[src/rtl/mce_pkg.sv]
// Shared types and default widths for the memory copy engine.
package mce_pkg;

  localparam int unsigned MCE_ADDR_W = 8;
  localparam int unsigned MCE_DATA_W = 8;

  typedef enum logic [1:0] {IDLE, READ, WRITE, DONE} mce_state_t;

endpackage

[src/rtl/mem_copy_engine_if.sv]
// Data memory port: Address/WriteData/MemRead/MemWrite driven by the master, ReadData returned.
interface mem_copy_engine_if #(
  parameter int unsigned ADDR_W = 8,
  parameter int unsigned DATA_W = 8
);

  logic [ADDR_W-1:0] mem_addr;
  logic [DATA_W-1:0] mem_wdata;
  logic              mem_read;
  logic              mem_write;
  logic [DATA_W-1:0] mem_rdata;

  modport master (
    output mem_addr,
    output mem_wdata,
    output mem_read,
    output mem_write,
    input  mem_rdata
  );

  modport slave (
    input  mem_addr,
    input  mem_wdata,
    input  mem_read,
    input  mem_write,
    output mem_rdata
  );

endinterface

[src/rtl/mce_addr_gen.sv]
// Latched source/destination/length and byte index for the copy engine.
module mce_addr_gen #(
  parameter int unsigned ADDR_W = 8
) (
  input  logic              clk,
  input  logic              rst,
  input  logic              load_i,
  input  logic              step_i,
  input  logic [ADDR_W-1:0] src_i,
  input  logic [ADDR_W-1:0] dst_i,
  input  logic [ADDR_W-1:0] len_i,
  output logic [ADDR_W-1:0] rd_addr_o,
  output logic [ADDR_W-1:0] wr_addr_o,
  output logic              last_o
);

  logic [ADDR_W-1:0] src_q;
  logic [ADDR_W-1:0] dst_q;
  logic [ADDR_W-1:0] len_q;
  logic [ADDR_W-1:0] idx_q;

  always_ff @(posedge clk or posedge rst) begin
    if (rst) begin
      src_q <= '0;
      dst_q <= '0;
      len_q <= '0;
      idx_q <= '0;
    end else if (load_i) begin
      src_q <= src_i;
      dst_q <= dst_i;
      len_q <= len_i;
      idx_q <= '0;
    end else if (step_i) begin
      idx_q <= idx_q + ADDR_W'(1);
    end
  end

  // Read address of the next pair: consumed on the same edge that advances idx.
  assign rd_addr_o = src_q + idx_q + ADDR_W'(1);
  assign wr_addr_o = dst_q + idx_q;
  assign last_o    = ({1'b0, idx_q} + (ADDR_W + 1)'(1)) >= {1'b0, len_q};

endmodule

[src/rtl/mem_copy_engine.sv]
// Byte-block copy master for the data memory port; optional running checksum with MCE_CHECKSUM_EN.
module mem_copy_engine
  import mce_pkg::*;
#(
  parameter int unsigned ADDR_W = MCE_ADDR_W,
  parameter int unsigned DATA_W = MCE_DATA_W
) (
  input  logic                   clk,
  input  logic                   rst,
  input  logic                   start_i,
  input  logic [ADDR_W-1:0]      src_addr_i,
  input  logic [ADDR_W-1:0]      dst_addr_i,
  input  logic [ADDR_W-1:0]      length_i,
  output logic                   busy_o,
  output logic                   done_o,
`ifdef MCE_CHECKSUM_EN
  output logic [DATA_W-1:0]      checksum_o,
`endif
  mem_copy_engine_if.master      mem_io
);

  mce_state_t        state_q;
  logic              busy_q;
  logic              done_q;
  logic              rd_q;
  logic              wr_q;
  logic [ADDR_W-1:0] addr_q;
  logic [DATA_W-1:0] data_q;

  logic              load;
  logic              step;
  logic              last;
  logic [ADDR_W-1:0] rd_addr;
  logic [ADDR_W-1:0] wr_addr;

  assign load = (state_q == IDLE) && start_i;
  assign step = (state_q == WRITE);

  mce_addr_gen #(
    .ADDR_W (ADDR_W)
  ) u_addr_gen (
    .clk       (clk),
    .rst       (rst),
    .load_i    (load),
    .step_i    (step),
    .src_i     (src_addr_i),
    .dst_i     (dst_addr_i),
    .len_i     (length_i),
    .rd_addr_o (rd_addr),
    .wr_addr_o (wr_addr),
    .last_o    (last)
  );

  // data_q is non-zero only in WRITE, so it drives WriteData directly.
  always_ff @(posedge clk or posedge rst) begin
    if (rst) begin
      state_q <= IDLE;
      busy_q  <= 1'b0;
      done_q  <= 1'b0;
      rd_q    <= 1'b0;
      wr_q    <= 1'b0;
      addr_q  <= '0;
      data_q  <= '0;
    end else begin
      unique case (state_q)
        IDLE: begin
          if (start_i) begin
            if (length_i != '0) begin
              state_q <= READ;
              busy_q  <= 1'b1;
              rd_q    <= 1'b1;
              addr_q  <= src_addr_i;
            end else begin
              state_q <= DONE;
              done_q  <= 1'b1;
            end
          end
        end
        READ: begin
          state_q <= WRITE;
          rd_q    <= 1'b0;
          wr_q    <= 1'b1;
          addr_q  <= wr_addr;
          data_q  <= mem_io.mem_rdata;
        end
        WRITE: begin
          wr_q   <= 1'b0;
          data_q <= '0;
          if (last) begin
            state_q <= DONE;
            busy_q  <= 1'b0;
            done_q  <= 1'b1;
            addr_q  <= '0;
          end else begin
            state_q <= READ;
            rd_q    <= 1'b1;
            addr_q  <= rd_addr;
          end
        end
        DONE: begin
          state_q <= IDLE;
          done_q  <= 1'b0;
        end
        default: state_q <= IDLE;
      endcase
    end
  end

  assign busy_o           = busy_q;
  assign done_o           = done_q;
  assign mem_io.mem_read  = rd_q;
  assign mem_io.mem_write = wr_q;
  assign mem_io.mem_addr  = addr_q;
  assign mem_io.mem_wdata = data_q;

`ifdef MCE_CHECKSUM_EN
  logic [DATA_W-1:0] csum_q;

  always_ff @(posedge clk or posedge rst) begin
    if (rst) begin
      csum_q <= '0;
    end else if (load) begin
      csum_q <= '0;
    end else if (step) begin
      csum_q <= csum_q + data_q;
    end
  end

  assign checksum_o = csum_q;
`endif

endmodule
[src/flat_wrapper.sv]
// flat-port wrapper written by rule: the top's interface ports become plain ports
module mem_copy_engine_flat import mce_pkg::*;
#(
  parameter int unsigned ADDR_W = MCE_ADDR_W,
  parameter int unsigned DATA_W = MCE_DATA_W
)
  (clk, rst, start_i, src_addr_i, dst_addr_i, length_i, busy_o, done_o, mem_io_mem_addr, mem_io_mem_wdata, mem_io_mem_read, mem_io_mem_write, mem_io_mem_rdata);
  mem_copy_engine_if #(.ADDR_W(ADDR_W), .DATA_W(DATA_W)) mem_io_i ();
  input  logic clk;
  input  logic rst;
  input  logic start_i;
  input  logic [ADDR_W-1:0] src_addr_i;
  input  logic [ADDR_W-1:0] dst_addr_i;
  input  logic [ADDR_W-1:0] length_i;
  output logic busy_o;
  output logic done_o;
  output wire logic [$bits(mem_io_i.mem_addr)-1:0] mem_io_mem_addr;
  output wire logic [$bits(mem_io_i.mem_wdata)-1:0] mem_io_mem_wdata;
  output wire logic [$bits(mem_io_i.mem_read)-1:0] mem_io_mem_read;
  output wire logic [$bits(mem_io_i.mem_write)-1:0] mem_io_mem_write;
  input wire logic [$bits(mem_io_i.mem_rdata)-1:0] mem_io_mem_rdata;
  assign mem_io_mem_addr = mem_io_i.mem_addr;
  assign mem_io_mem_wdata = mem_io_i.mem_wdata;
  assign mem_io_mem_read = mem_io_i.mem_read;
  assign mem_io_mem_write = mem_io_i.mem_write;
  assign mem_io_i.mem_rdata = mem_io_mem_rdata;
  mem_copy_engine #(.ADDR_W(ADDR_W), .DATA_W(DATA_W)) u_core (.clk(clk), .rst(rst), .start_i(start_i), .src_addr_i(src_addr_i), .dst_addr_i(dst_addr_i), .length_i(length_i), .busy_o(busy_o), .done_o(done_o), .mem_io(mem_io_i));
endmodule
[config.mk]
export PLATFORM = ihp-sg13g2
export DESIGN_NAME = mem_copy_engine_flat
export DESIGN_NICKNAME = d
export VERILOG_FILES = /design/src/rtl/mce_pkg.sv /design/src/rtl/mem_copy_engine_if.sv /design/src/rtl/mce_addr_gen.sv /design/src/rtl/mem_copy_engine.sv /design/src/flat_wrapper.sv
export SDC_FILE = /design/constraint.sdc
export NUM_CORES = 1
export LEC_CHECK = 0
export BUFFER_PORTS_ARGS = -buffer_cell sg13g2_buf_2
export CORE_ASPECT_RATIO = 1.4
export CORE_MARGIN = 35
export CORE_UTILIZATION = 37
export CTS_CLUSTER_SIZE = 5
export DETAILED_ROUTE_END_ITERATION = 8
export GPL_ROUTABILITY_DRIVEN = 0
export PLACE_DENSITY_LB_ADDON = 0.1
export SLEW_MARGIN = 25
export SYNTH_ARGS = -nofsm -noshare
export SYNTH_HDL_FRONTEND = slang
export SYNTH_SLANG_ARGS = --single-unit
[constraint.sdc]
create_clock -name clk -period 2.65 [get_ports clk]
set_clock_uncertainty 0.05 [all_clocks]
set_input_delay 0.53 -clock clk [delete_from_list [all_inputs] [get_ports clk]]
set_output_delay 0.53 -clock clk [all_outputs]
set_load 0.1 [all_outputs]
**Word-level counts from Yosys, hierarchy flattened**

Index checks and enable logic that the tools add are counted.

- Register bits after elaboration: 54
- Input bits: 35
- Output and inout bits: 20
- Word-level logic and storage cells: 59

- $add $sub $neg: 5
- Magnitude comparators: 1
- Equal/unequal tests: 8
- Mux-type cells: 22
- Reduce and logical (&&, ||, !) cells: 12

Operators with widths:

| cell | count |
|---|---|
| 2-to-1 mux 8 bit | 5 |
| case mux 8 bit (3 select lines) | 1 |
| adder 8 x 1 -> 8 bit (second input constant) | 2 |
| adder 8 bit | 2 |
| case mux 8 bit (2 select lines) | 1 |
| AND reduction 4 bit | 3 |
| != test 2 bit (second input constant) | 5 |
| adder 8 x 1 -> 9 bit (second input constant) | 1 |
| >= comparator 9 x 8 -> 1 bit | 1 |
| case mux 2 bit (4 select lines) | 1 |
| nonzero test 8 bit | 1 |
| 2-to-1 mux 1 bit | 7 |
| 2-to-1 mux 2 bit | 3 |
| case mux 1 bit (3 select lines) | 2 |
| nonzero test 2 bit | 3 |
| nonzero test 3 bit | 2 |
| == test 2 bit (second input constant) | 2 |
| case mux 1 bit (2 select lines) | 2 |
| AND reduction 3 bit | 1 |
| == test 2 x 1 -> 1 bit (second input constant) | 1 |
| zero test 2 bit | 1 |
| logical AND 1 bit | 1 |

**Logic depth before layout (Yosys ltp)**

Gate-level depths: netlist of the first run.

- Depth after elaboration: 4
- Depth in mapped cells: 11

**Cells and area by module**

A second synthesis of the first run with hierarchy kept.

- Cell total of the unflattened synthesis: 362
- Area total of the unflattened synthesis: 6085.2 µm²

Modules (own cells, without submodules):

| module | times used | cells each | area each (µm²) | seq. area each (µm²) |
|---|---|---|---|---|
| mce_addr_gen | 1 | 230 | 3802.9 | 1567.6 |
| mem_copy_engine | 1 | 132 | 2282.3 | 1077.8 |

**Worst setup path after synthesis of the first run**

OpenSTA, ideal clock, no wires.

- Path kind: input -> register
- Start point: input port length_i[0]
- End point: register u_core.addr_q[5], in the netlist u_core.mem_io.mem_addr[5]
- Data arrival time: 1.375 ns
- Slack: 1.103 ns
- Stages: 8
- Buffers on the path: 1
- Cells stage by stage: nor4_1 > and2_1 > nand2b_1 > buf_1 > mux2_1 > a22oi_1 > or2_1 > o21ai_1

- Longest elaborated chain between the ends: 3

RTL lines:

| item | RTL line | source |
|---|---|---|
| from (decl) | flat_wrapper.sv:14 | `input logic [ADDR_W-1:0] length_i;` |
| nonzero test 8 bit | mem_copy_engine.sv:68 | `if (length_i != '0) begin` |
| != test 2 bit (no source line) | n/a |  |
| AND reduction 3 bit (no source line) | n/a |  |
| to (signal assigned) | mem_copy_engine.sv:72 | `addr_q <= src_addr_i;` |
| to (signal assigned) | mem_copy_engine.sv:83 | `addr_q <= wr_addr;` |
| to (signal assigned) | mem_copy_engine.sv:97 | `addr_q <= rd_addr;` |
| to (decl) | mem_copy_engine.sv:27 | `logic [ADDR_W-1:0] addr_q;` |

No other way between the ends.
A chain may end at the register's enable or synchronous reset.

**Worst setup path after layout of the first run**

- Start point: register u_core.u_addr_gen.idx_q[3]
- End point: register u_core.busy_q, in the netlist u_core.busy_o

- Longest elaborated chain between the ends: 4

RTL lines:

| item | RTL line | source |
|---|---|---|
| from (decl) | mce_addr_gen.sv:20 | `logic [ADDR_W-1:0] idx_q;` |
| from (signal assigned) | mce_addr_gen.sv:34 | `idx_q <= idx_q + ADDR_W'(1);` |
| adder 8 x 1 -> 9 bit | mce_addr_gen.sv:41 | `assign last_o = ({1'b0, idx_q} + (ADDR_W + 1)'(1)) >= {1'b0, len_q};` |
| >= comparator 9 x 8 -> 1 bit | mce_addr_gen.sv:41 |  |
| != test 2 bit (no source line) | n/a |  |
| AND reduction 4 bit (no source line) | n/a |  |
| to (signal assigned) | mem_copy_engine.sv:58 | `busy_q <= 1'b0;` |
| to (signal assigned) | mem_copy_engine.sv:70 | `busy_q <= 1'b1;` |
| to (signal assigned) | mem_copy_engine.sv:91 | `busy_q <= 1'b0;` |
| to (decl) | mem_copy_engine.sv:23 | `logic busy_q;` |

No other way between the ends.

==> flow_summary.json, run 1 <==
{
  "drv_slew": 0,
  "tritoncts.num_buffers": 9,
  "slowest_delay_ps": 420,
  "ys_seq_area_share_pct": 43.7,
  "io_pins": 55,
  "hold_buffers": 0,
  "drt_iter0_drc": 113,
  "drtAntennaViolNets": 0,
  "path_max_fanout": 8,
  "peakVddDrop_mv": 7.31,
  "synth_cell_types": 28,
  "rsz0062_at_grt": "no",
  "relSlewSlack_pct": 83.0,
  "die_area_um2": 39400,
  "cp_data_required_time_ps": 2670,
  "drv_fanout": 0,
  "path_cells": "nand4_1 -> xnor2_1 -> a221oi_1 -> a21oi_1 -> o21ai_1 -> buf_1 -> and2_2 -> a21o_1",
  "worstMarginPinSlew_ps": 427,
  "cp.buffers_inverters": 1,
  "maxCapViolations": 0,
  "crit_path_end_kind": "register",
  "grt_pass1_wl_um": 20700,
  "avgViaCountPerCell": 6.22,
  "tapCellCount": 0,
  "avgSynthCellArea_um2": 15.8,
  "grt_max_degree": 9,
  "synth_seq_cells": 54,
  "postCtsSetupBuffers": 0,
  "fin_ws_ps": 726,
  "grt_pass1_vias": 2927,
  "seq_area_um2": 2650,
  "grt_antenna_before_repair": 0,
  "post-route-min-period_ps": 1920,
  "yosysWarnings": 1,
  "grt_overflow": 0,
  "clk_pin_slew_ps": 30,
  "initial_utilization_pct": 38.1,
  "slowest_stage": "nand4_1",
  "drcViolationCount": 0,
  "cts_sinks": 54,
  "fillCellCount": 1031,
  "min_path_type": "reg -> reg",
  "vias": 2823,
  "power_mw": 4.00,
  "hold_violations": 0,
  "cts_tree": "done",
  "wl_um": 13700,
  "area_growth_pct": 11.3,
  "die_x_um": 178,
  "p_leak_nw": 600,
  "crit_type": "reg -> reg",
  "finalSetupTns_ps": 0,
  "path_delay_family": "simple AND/OR/NAND/NOR gates",
  "setup_viol": 0,
  "status": "finished, final reports clean",
  "worst_skew_pair.late_latency_ps": 180,
  "clock_path_buffers": 2,
  "nNetsFinal": 489,
  "post-dp-hpwl_um": 11100,
  "mappedNetlistNets": 418,
  "cts_resized": 0,
  "diodes": 0,
  "rows": 39,
  "port_buffers": 54,
  "grt_usage_pct": 4.81,
  "cp-start-kind": "register",
  "multi_input_area_um2": 2990,
  "htreeDepth": 3,
  "clock-root-buffer": "buf_8",
  "arrival_ps": 1940,
  "synth_area_um2": 6060,
  "finalCritPeriodShare_pct": 72.6,
  "dr.pass1.iters": 4,
  "wl_per_cell_um": 30.1,
  "drive_above_1_share_pct": 14.3,
  "dp_slack_ps": 731,
  "fmax_mhz": 520,
  "core-area_um2": 15900,
  "synth_cells": 383,
  "chipHeight_um": 221,
  "p_per_area_nw_per_um2": 592,
  "holdWs_ps": 251
}
-- worst register-to-register path: cells and delay by family, from the launching register on --
kind                   cells  stage delay [ps]
AND/OR/NAND/NOR            2              580
XOR/XNOR                   1              190
flip-flops                 1              260
buffers and inverters      1              200
AO/OA/AOI/OAI              4              530
-- registers in the layout (all words and copies together), names as in the netlist --
name,flops
u_core.u_addr_gen.src_q,8
u_core.mem_io.mem_read,1
u_core.u_addr_gen.len_q,8
u_core.u_addr_gen.dst_q,8
u_core.state_q,2
u_core.u_addr_gen.idx_q,8
u_core.done_o,1
u_core.mem_io.mem_addr,8
u_core.mem_io.mem_wdata,8
u_core.busy_o,1
u_core.mem_io.mem_write,1
-- synthesized netlist by cell type --
library cell | number | area share (%)
a21o_1 | 12 | 2.5
a21oi_1 | 20 | 3.0
a221oi_1 | 7 | 1.7
a22oi_1 | 25 | 4.5
and2_1 | 7 | 1.0
and2_2 | 1 | 0.18
and3_1 | 1 | 0.21
buf_1 | 15 | 1.8
buf_2 | 3 | 0.45
buf_4 | 2 | 0.48
buf_8 | 3 | 1.2
dfrbpq_1 | 54 | 44
inv_1 | 34 | 3.1
mux2_1 | 35 | 10
nand2_1 | 30 | 3.6
nand2b_1 | 12 | 1.8
nand3_1 | 12 | 1.8
nand3b_1 | 2 | 0.42
nand4_1 | 1 | 0.18
nor2_1 | 20 | 2.4
nor2_2 | 1 | 0.18
nor2b_1 | 8 | 1.2
nor3_1 | 7 | 1.0
nor4_1 | 2 | 0.36
o21ai_1 | 35 | 5.2
or2_1 | 6 | 0.90
xnor2_1 | 19 | 4.6
xor2_1 | 9 | 2.2
-- routing by layer --
metal | track usage (%) | routed length, µm | vias to the layer above
Metal5 | 0 | 0 | -
Metal4 | 0 | 255 | 0
Metal3 | 7.47 | 6000 | 36
Metal2 | 12.3 | 7400 | 1285
Metal1 | - | - | 1502
-- worst paths after layout --
| check | to | cells after the start | start | slack (ps) |
|---|---|---|---|---|
| hold reg to reg | u_core.mem_io.mem_write | 2 | u_core.mem_io.mem_write | 250 |
| setup reg to reg | u_core.busy_o | 8 | u_core.u_addr_gen.idx_q[3] | 730 |
| min in group asynchronous | u_core.u_addr_gen.src_q[0] | 3 | rst | 760 |
| hold / removal | u_core.mem_io.mem_write | 2 | u_core.mem_io.mem_write | 250 |
| setup / recovery | u_core.busy_o | 8 | u_core.u_addr_gen.idx_q[3] | 730 |
| max in group asynchronous | u_core.u_addr_gen.idx_q[4] | 4 | rst | 1440 |
-- where the power goes --
group | internal [mW] | total, mW | switching, mW
Combinational | 0.639 | 1.73 | 1.09
Clock | 0.252 | 0.457 | 0.204
Sequential | 1.59 | 1.81 | 0.222
-- cell type report --
class	count	share of cell area (%)
clock buffers	9	3.15
repair buffers	83	10.4
multi-input cells	272	44.4
inverters	34	2.74
flip-flops and latches	54	39.2
clock inverters	2	0.161
-- layout by cell type (no fill, tap or decap), types with 12 or more instances in the layout --
master / instances
xnor2_1: 19
o21ai_1: 35
nand2_1: 30
dfrbpq_1: 54
a21o_1: 12
nand3_1: 12
buf_1: 29
mux2_1: 35
nor2_1: 20
inv_1: 36
a21oi_1: 20
nand2b_1: 12
a22oi_1: 25
buf_2: 54
-- per-stage QoR --
stage / utilization [%] / instance area, µm² / std cells
floorplan: - / 6060 / 383
global placement: 41.0 / 6520 / 443
detailed placement: 41.0 / 6520 / 443
CTS: 42.4 / 6750 / 454
global route: 42.4 / 6750 / 454
finish: 42.4 / 6750 / 454
-- kinds of logic after synthesis --
family	count (synthesis)	share of synthesized area (%)
AOI/OAI and AO/OA	99	16.9
xor gates and xnor gates	28	6.71
buffers and inverters	57	6.95
DFF	54	43.7
muxes	35	10.5
and+or+nand+nor	110	15.3
Note: power is estimated with default switching activity, not from simulation.
==> inputs of run 2 (changes only) <==
--- a/config.mk
+++ b/config.mk
@@ -5,6 +5,7 @@
 export SDC_FILE = /design/constraint.sdc
 export NUM_CORES = 1
 export LEC_CHECK = 0
+export ABC_AREA = 1
 export BUFFER_PORTS_ARGS = -buffer_cell sg13g2_buf_2
 export CORE_ASPECT_RATIO = 1.4
 export CORE_MARGIN = 35
==> constraint.sdc (replaced) <==
create_clock -name clk -period 1.7 [get_ports clk]
set_clock_uncertainty 0.05 [all_clocks]
set_input_delay 0.34 -clock clk [delete_from_list [all_inputs] [get_ports clk]]
set_output_delay 0.34 -clock clk [all_outputs]
set_load 0.1 [all_outputs]
==> run 2 against run 1 <==
Compared with the run above: global-route usage fell by 0.56 points; sequential share of layout area is 3.7 points higher; first-iteration DRC count down 13%; sequential cell count stayed put; register-to-register slack lost 610 ps; combinational power up 42%; critical endpoint is now u_core.mem_io.mem_addr[4]; highest routed layer unchanged.
==> flow_summary.json, run 2 <==
{
  "path_max_fanout": 6,
  "rows": 36,
  "grt_antenna_before_repair": 0,
  "tapCellCount": 0,
  "place_area_um2": 5910,
  "p_per_area_nw_per_um2": 910,
  "drt_iter0_drc": 98,
  "io_pins": 55,
  "die_area_um2": 36000,
  "drv_fanout": 0,
  "wl_um": 11200,
  "clock_path_buffers": 2,
  "status": "finished, final reports clean",
  "die_x_um": 171,
  "dp_slack_ps": 56.6,
  "crit_path_end_kind": "register",
  "crit_type": "reg -> reg",
  "cts_sinks": 54,
  "utilization_pct": 45.2,
  "rsz0062_at_grt": "yes",
  "clock-root-buffer": "buf_4",
  "core-area_um2": 13700,
  "initial_utilization_pct": 38.5,
  "tritoncts.num_buffers": 9,
  "hold_violations": 0,
  "synth.area.top_cells": "dfrbpq_1 50%, nand2_1 10%, inv_1 5.2%, mux2_1 5.2%, o21ai_1 4.8%",
  "wl_metal2_um": 5840,
  "hold_buffers": 0,
  "yosysTopAreaCell": "dfrbpq_1",
  "avgSynthCellArea_um2": 15.3,
  "drcViolationCount": 0,
  "yosysWarnings": 1,
  "grt_pass1_wl_um": 17000,
  "drv_slew": 0,
  "setup_viol": 0,
  "wl_metal4_um": 139,
  "postLayoutCellArea_um2": 6180,
  "vias": 2478,
  "fin_ws_ps": 119,
  "synthFlopType": "dfrbpq_1",
  "post-dp-hpwl_um": 9220,
  "synth_cells": 342,
  "synth_seq_cells": 54,
  "dr.pass1.iters": 4,
  "worst_skew_pair.late_latency_ps": 250,
  "grt_overflow": 0,
  "finalCritPeriodShare_pct": 93.0,
  "finalNonFillerCells": 441,
  "drtAntennaViolNets": 0,
  "maxCapViolations": 0,
  "final_cell_mix": "65 x nand2_1, 55 x buf_2, 53 x dfrbpq_1, 51 x inv_1, 37 x buf_1",
  "nNetsFinal": 476,
  "relSlewSlack_pct": 90.7,
  "synth_top_cell_area_share_pct": 50.4,
  "wl_per_cell_um": 25.4,
  "cts_tree": "done",
  "cp_data_required_time_ps": 1770,
  "finalSetupTns_ps": 0,
  "clk_pin_slew_ps": 50,
  "r2r_slack_ps": 120,
  "avgViaCountPerCell": 5.62,
  "grt_usage_pct": 4.25,
  "p_leak_nw": 490,
  "holdWs_ps": 221,
  "rr_startpoint": "u_core.u_addr_gen.idx_q[1]",
  "synth_most_common_cell": "nand2_1",
  "drive_above_1_share_pct": 20.0,
  "chipHeight_um": 211,
  "area_growth_pct": 17.7,
  "power_mw": 5.62,
  "cp-start-kind": "register",
  "diodes": 0,
  "htreeDepth": 3,
  "synth_area_um2": 5250,
  "peakVddDrop_mv": 7.94,
  "arrival_ps": 1650,
  "post-route-min-period_ps": 1580,
  "crit_start": "u_core.u_addr_gen.idx_q[1]",
  "synth_cell_types": 30,
  "ys_seq_area_share_pct": 50.4,
  "wl_metal3_um": 5210,
  "worstMarginPinSlew_ps": 234,
  "min_path_type": "in -> reg",
  "fmax_mhz": 633,
  "ys_top_cells_by_count": "72 x nand2_1, 54 x dfrbpq_1, 50 x inv_1",
  "port_buffers": 54,
  "grt_pass1_vias": 2557,
  "mappedNetlistNets": 377,
  "grt_max_degree": 9,
  "layout_commonest_cell": "nand2_1",
  "dp_cells": 422,
  "hold_path.startpoint": "dst_addr_i[1]"
}
run 2: cell count changes in the layout (fill, tap and decap cells not counted), sizes merged, moves of 10 or more:
| cell | before | now |
|---|---|---|
| buf | 92 | 105 |
| a22oi | 25 | 11 |
| nand2 | 30 | 73 |
| a21o | 12 | 2 |
| xnor2 | 19 | 6 |
| mux2 | 35 | 15 |
| inv | 36 | 53 |
run 2: worst paths after layout:
path,end,depth (start not counted)
max,u_core.mem_io.mem_addr[4],13
max reg2reg,u_core.mem_io.mem_addr[4],13
min,u_core.u_addr_gen.dst_q[1],3
min in group asynchronous,u_core.u_addr_gen.idx_q[5],3
max in group asynchronous,u_core.u_addr_gen.len_q[6],4
min reg2reg,u_core.mem_io.mem_read,2
run 2: repair_timing:
item                       in CTS  in global routing
setup endpoints to repair       0                 11
setup buffers                   0                  8
resized for setup               0                 14
run 2: layout make-up:
cell class / count / area, µm²
Clock buffer: 9 / 131
Clock inverter: 2 / 10.9
Sequential cell: 54 / 2650
Fill cell: 863 / 7480
Timing Repair Buffer: 96 / 835
Multi-Input combinational cell: 229 / 2270
Inverter: 51 / 281
run 2: logic make-up after synthesis:
| kind of cell | Yosys count | synth area share [%] |
|---|---|---|
| AOI/OAI and AO/OA | 69 | 13.1 |
| muxes | 15 | 5.19 |
| xor gates and xnor gates | 17 | 4.70 |
| and+or+nand+nor | 128 | 19.5 |
| buffers and inverters | 59 | 7.19 |
| DFF | 54 | 50.4 |
run 2: layer usage:
metal   share of wire [%]  vias up  global-route usage [%]
Metal5                  0        -                       0
Metal4                1.2        0                       0
Metal3                 47       21                    7.08
Metal2                 52     1104                    10.2
Metal1                  -     1353                       -
run 2: critical path, cell delays in order, from the launching register on:
cell	delay, ps
dfrbpq_2	210
nand3_1	110
nor2_2	90
nand3_1	90
buf_4	100
xnor2_1	130
a21oi_2	110
nand2_2	50
nand2_1	50
nand2_2	70
nor2_2	130
buf_8	120
nand3_1	70
a22oi_1	70
run 2: report_power, final:
group | total [mW] | switching [mW] | internal (mW)
sequential | 2.69 | 0.220 | 2.47
clock | 0.468 | 0.269 | 0.199
combinational | 2.46 | 1.65 | 0.808
==> inputs of run 3 (changes only) <==
--- a/config.mk
+++ b/config.mk
@@ -14,6 +14,7 @@
 export DETAILED_ROUTE_END_ITERATION = 8
 export GPL_ROUTABILITY_DRIVEN = 0
 export PLACE_DENSITY_LB_ADDON = 0.1
+export REMOVE_ABC_BUFFERS = 1
 export SLEW_MARGIN = 25
 export SYNTH_ARGS = -nofsm -noshare
 export SYNTH_HDL_FRONTEND = slang
==> run 3 against run 2 <==
Compared with the run above: critical endpoint is now u_core.busy_o; first-iteration DRC count is 23% lower; clock power is 3% higher; combinational power is 2% lower.
==> flow_summary.json, run 3 (synthesized netlist as in run 2, its figures left out) <==
{
  "drtAntennaViolNets": 0,
  "initial_utilization_pct": 38.5,
  "finalCritPeriodShare_pct": 97.6,
  "status": "finished, final reports clean",
  "vias": 2489,
  "io_pins": 55,
  "grt_pass1_vias": 2610,
  "chipHeight_um": 211,
  "relSlewSlack_pct": 84.4,
  "die_x_um": 171,
  "port_buffers": 54,
  "hold_violations": 0,
  "hold_buffers": 0,
  "clock_path_buffers": 2,
  "drv_slew": 0,
  "crit_type": "reg -> reg",
  "setup_viol": 0,
  "layout_commonest_cell": "nand2_1",
  "path_max_fanout": 6,
  "finalSetupTns_ps": 0,
  "die_area_um2": 36000,
  "wl_per_cell_um": 25.8,
  "post-route-min-period_ps": 1660,
  "drive_above_1_share_pct": 18.6,
  "maxCapViolations": 0,
  "rows": 36,
  "cts_tree": "done",
  "crit_path_end_kind": "register",
  "cp-start-kind": "register",
  "wl_um": 11400,
  "grt_overflow": 0,
  "grt_max_degree": 9,
  "clk_pin_slew_ps": 60,
  "hold_path.startpoint": "length_i[6]",
  "cp_data_required_time_ps": 1780,
  "peakVddDrop_mv": 8.15,
  "worstMarginPinSlew_ps": 391,
  "drv_fanout": 0,
  "drcViolationCount": 0,
  "nNetsFinal": 475,
  "p_per_area_nw_per_um2": 913,
  "avgViaCountPerCell": 5.66,
  "worst_skew_pair.late_latency_ps": 250,
  "power_mw": 5.60,
  "final_cell_mix": "68 x nand2_1, 58 x buf_2, 53 x dfrbpq_1, 52 x inv_1, 35 x buf_1",
  "dr.pass1.iters": 4,
  "diodes": 0,
  "tapCellCount": 0,
  "arrival_ps": 1740,
  "grt_antenna_before_repair": 0,
  "tritoncts.num_buffers": 9,
  "fmax_mhz": 603,
  "area_growth_pct": 16.8,
  "drt_iter0_drc": 75,
  "utilization_pct": 44.9,
  "grt_pass1_wl_um": 17400,
  "rr_startpoint": "u_core.u_addr_gen.idx_q[1]",
  "min_path_type": "in -> reg",
  "cts_sinks": 54,
  "fin_ws_ps": 40.6,
  "htreeDepth": 3,
  "fillCellCount": 873,
  "rsz0062_at_grt": "yes",
  "core-area_um2": 13700,
  "clock-root-buffer": "buf_4",
  "dp_slack_ps": 43.9,
  "p_leak_nw": 493,
  "grt_usage_pct": 4.35,
  "post-dp-hpwl_um": 9160,
  "crit_start": "u_core.u_addr_gen.idx_q[1]",
  "holdWs_ps": 216
}
-- run 3: cell count changes in the layout (fill, tap and decap cells not counted), sizes merged --
cell,previous run,this run
buf,105,104
-- run 3: timing repair --
action / in CTS / in global routing
resized for setup: 0 / 7
setup endpoints to repair: 0 / 12
setup buffers: 0 / 5
hold endpoints to repair: 0 / 0
-- run 3: metal layers --
metal | track usage [%] | vias up | wire length (µm)
Metal3 | 7.14 | 41 | 5180
Metal1 | - | 1356 | -
Metal4 | 0 | 0 | 164
Metal2 | 10.6 | 1092 | 6030
Metal5 | 0 | - | 0
-- run 3: path summary, 6_finish.rpt --
check / end / slack (ps) / cells after the start
setup reg to reg: u_core.busy_o / 40 / 13
hold / removal: u_core.u_addr_gen.len_q[6] / 220 / 3
hold reg to reg: u_core.u_addr_gen.len_q[0] / 250 / 2
setup / recovery: u_core.busy_o / 40 / 13
max in group asynchronous: u_core.u_addr_gen.len_q[3] / 830 / 4
min in group asynchronous: u_core.mem_io.mem_wdata[3] / 410 / 2
-- run 3: worst max-delay path: stages, from the launching register on --
cell      delay, ps
dfrbpq_2        210
nand3_1         140
nor2_2          100
nand3_1         190
o21ai_1         200
nand2_2          90
a22oi_1         110
nand2_2          70
nand2_2          40
nor2_2           60
buf_8           100
nor3_1           90
nor2_1           50
nor2b_1          50
-- run 3: report_power, final --
part / total (mW) / internal [mW] / switching [mW]
Sequential: 2.69 / 2.47 / 0.216
Clock: 0.484 / 0.199 / 0.285
Combinational: 2.42 / 0.781 / 1.64
-- run 3: layout make-up --
type / instances / area [µm²] / share of cell area [%]
Timing Repair Buffer: 95 / 818 / 13.3
Clock inverter: 2 / 10.9 / 0.178
Clock buffer: 9 / 131 / 2.13
Inverter: 51 / 279 / 4.56
Sequential cell: 54 / 2650 / 43.2
Multi-Input combinational cell: 229 / 2250 / 36.6
-- run 3: metrics by stage --
step,instance area (µm²),cells
5_1_grt,6130,440
3_3_place_gp,5930,424
2_1_floorplan,5150,334
3_5_place_dp,5930,424
6_report,6130,440
4_1_cts,6070,435
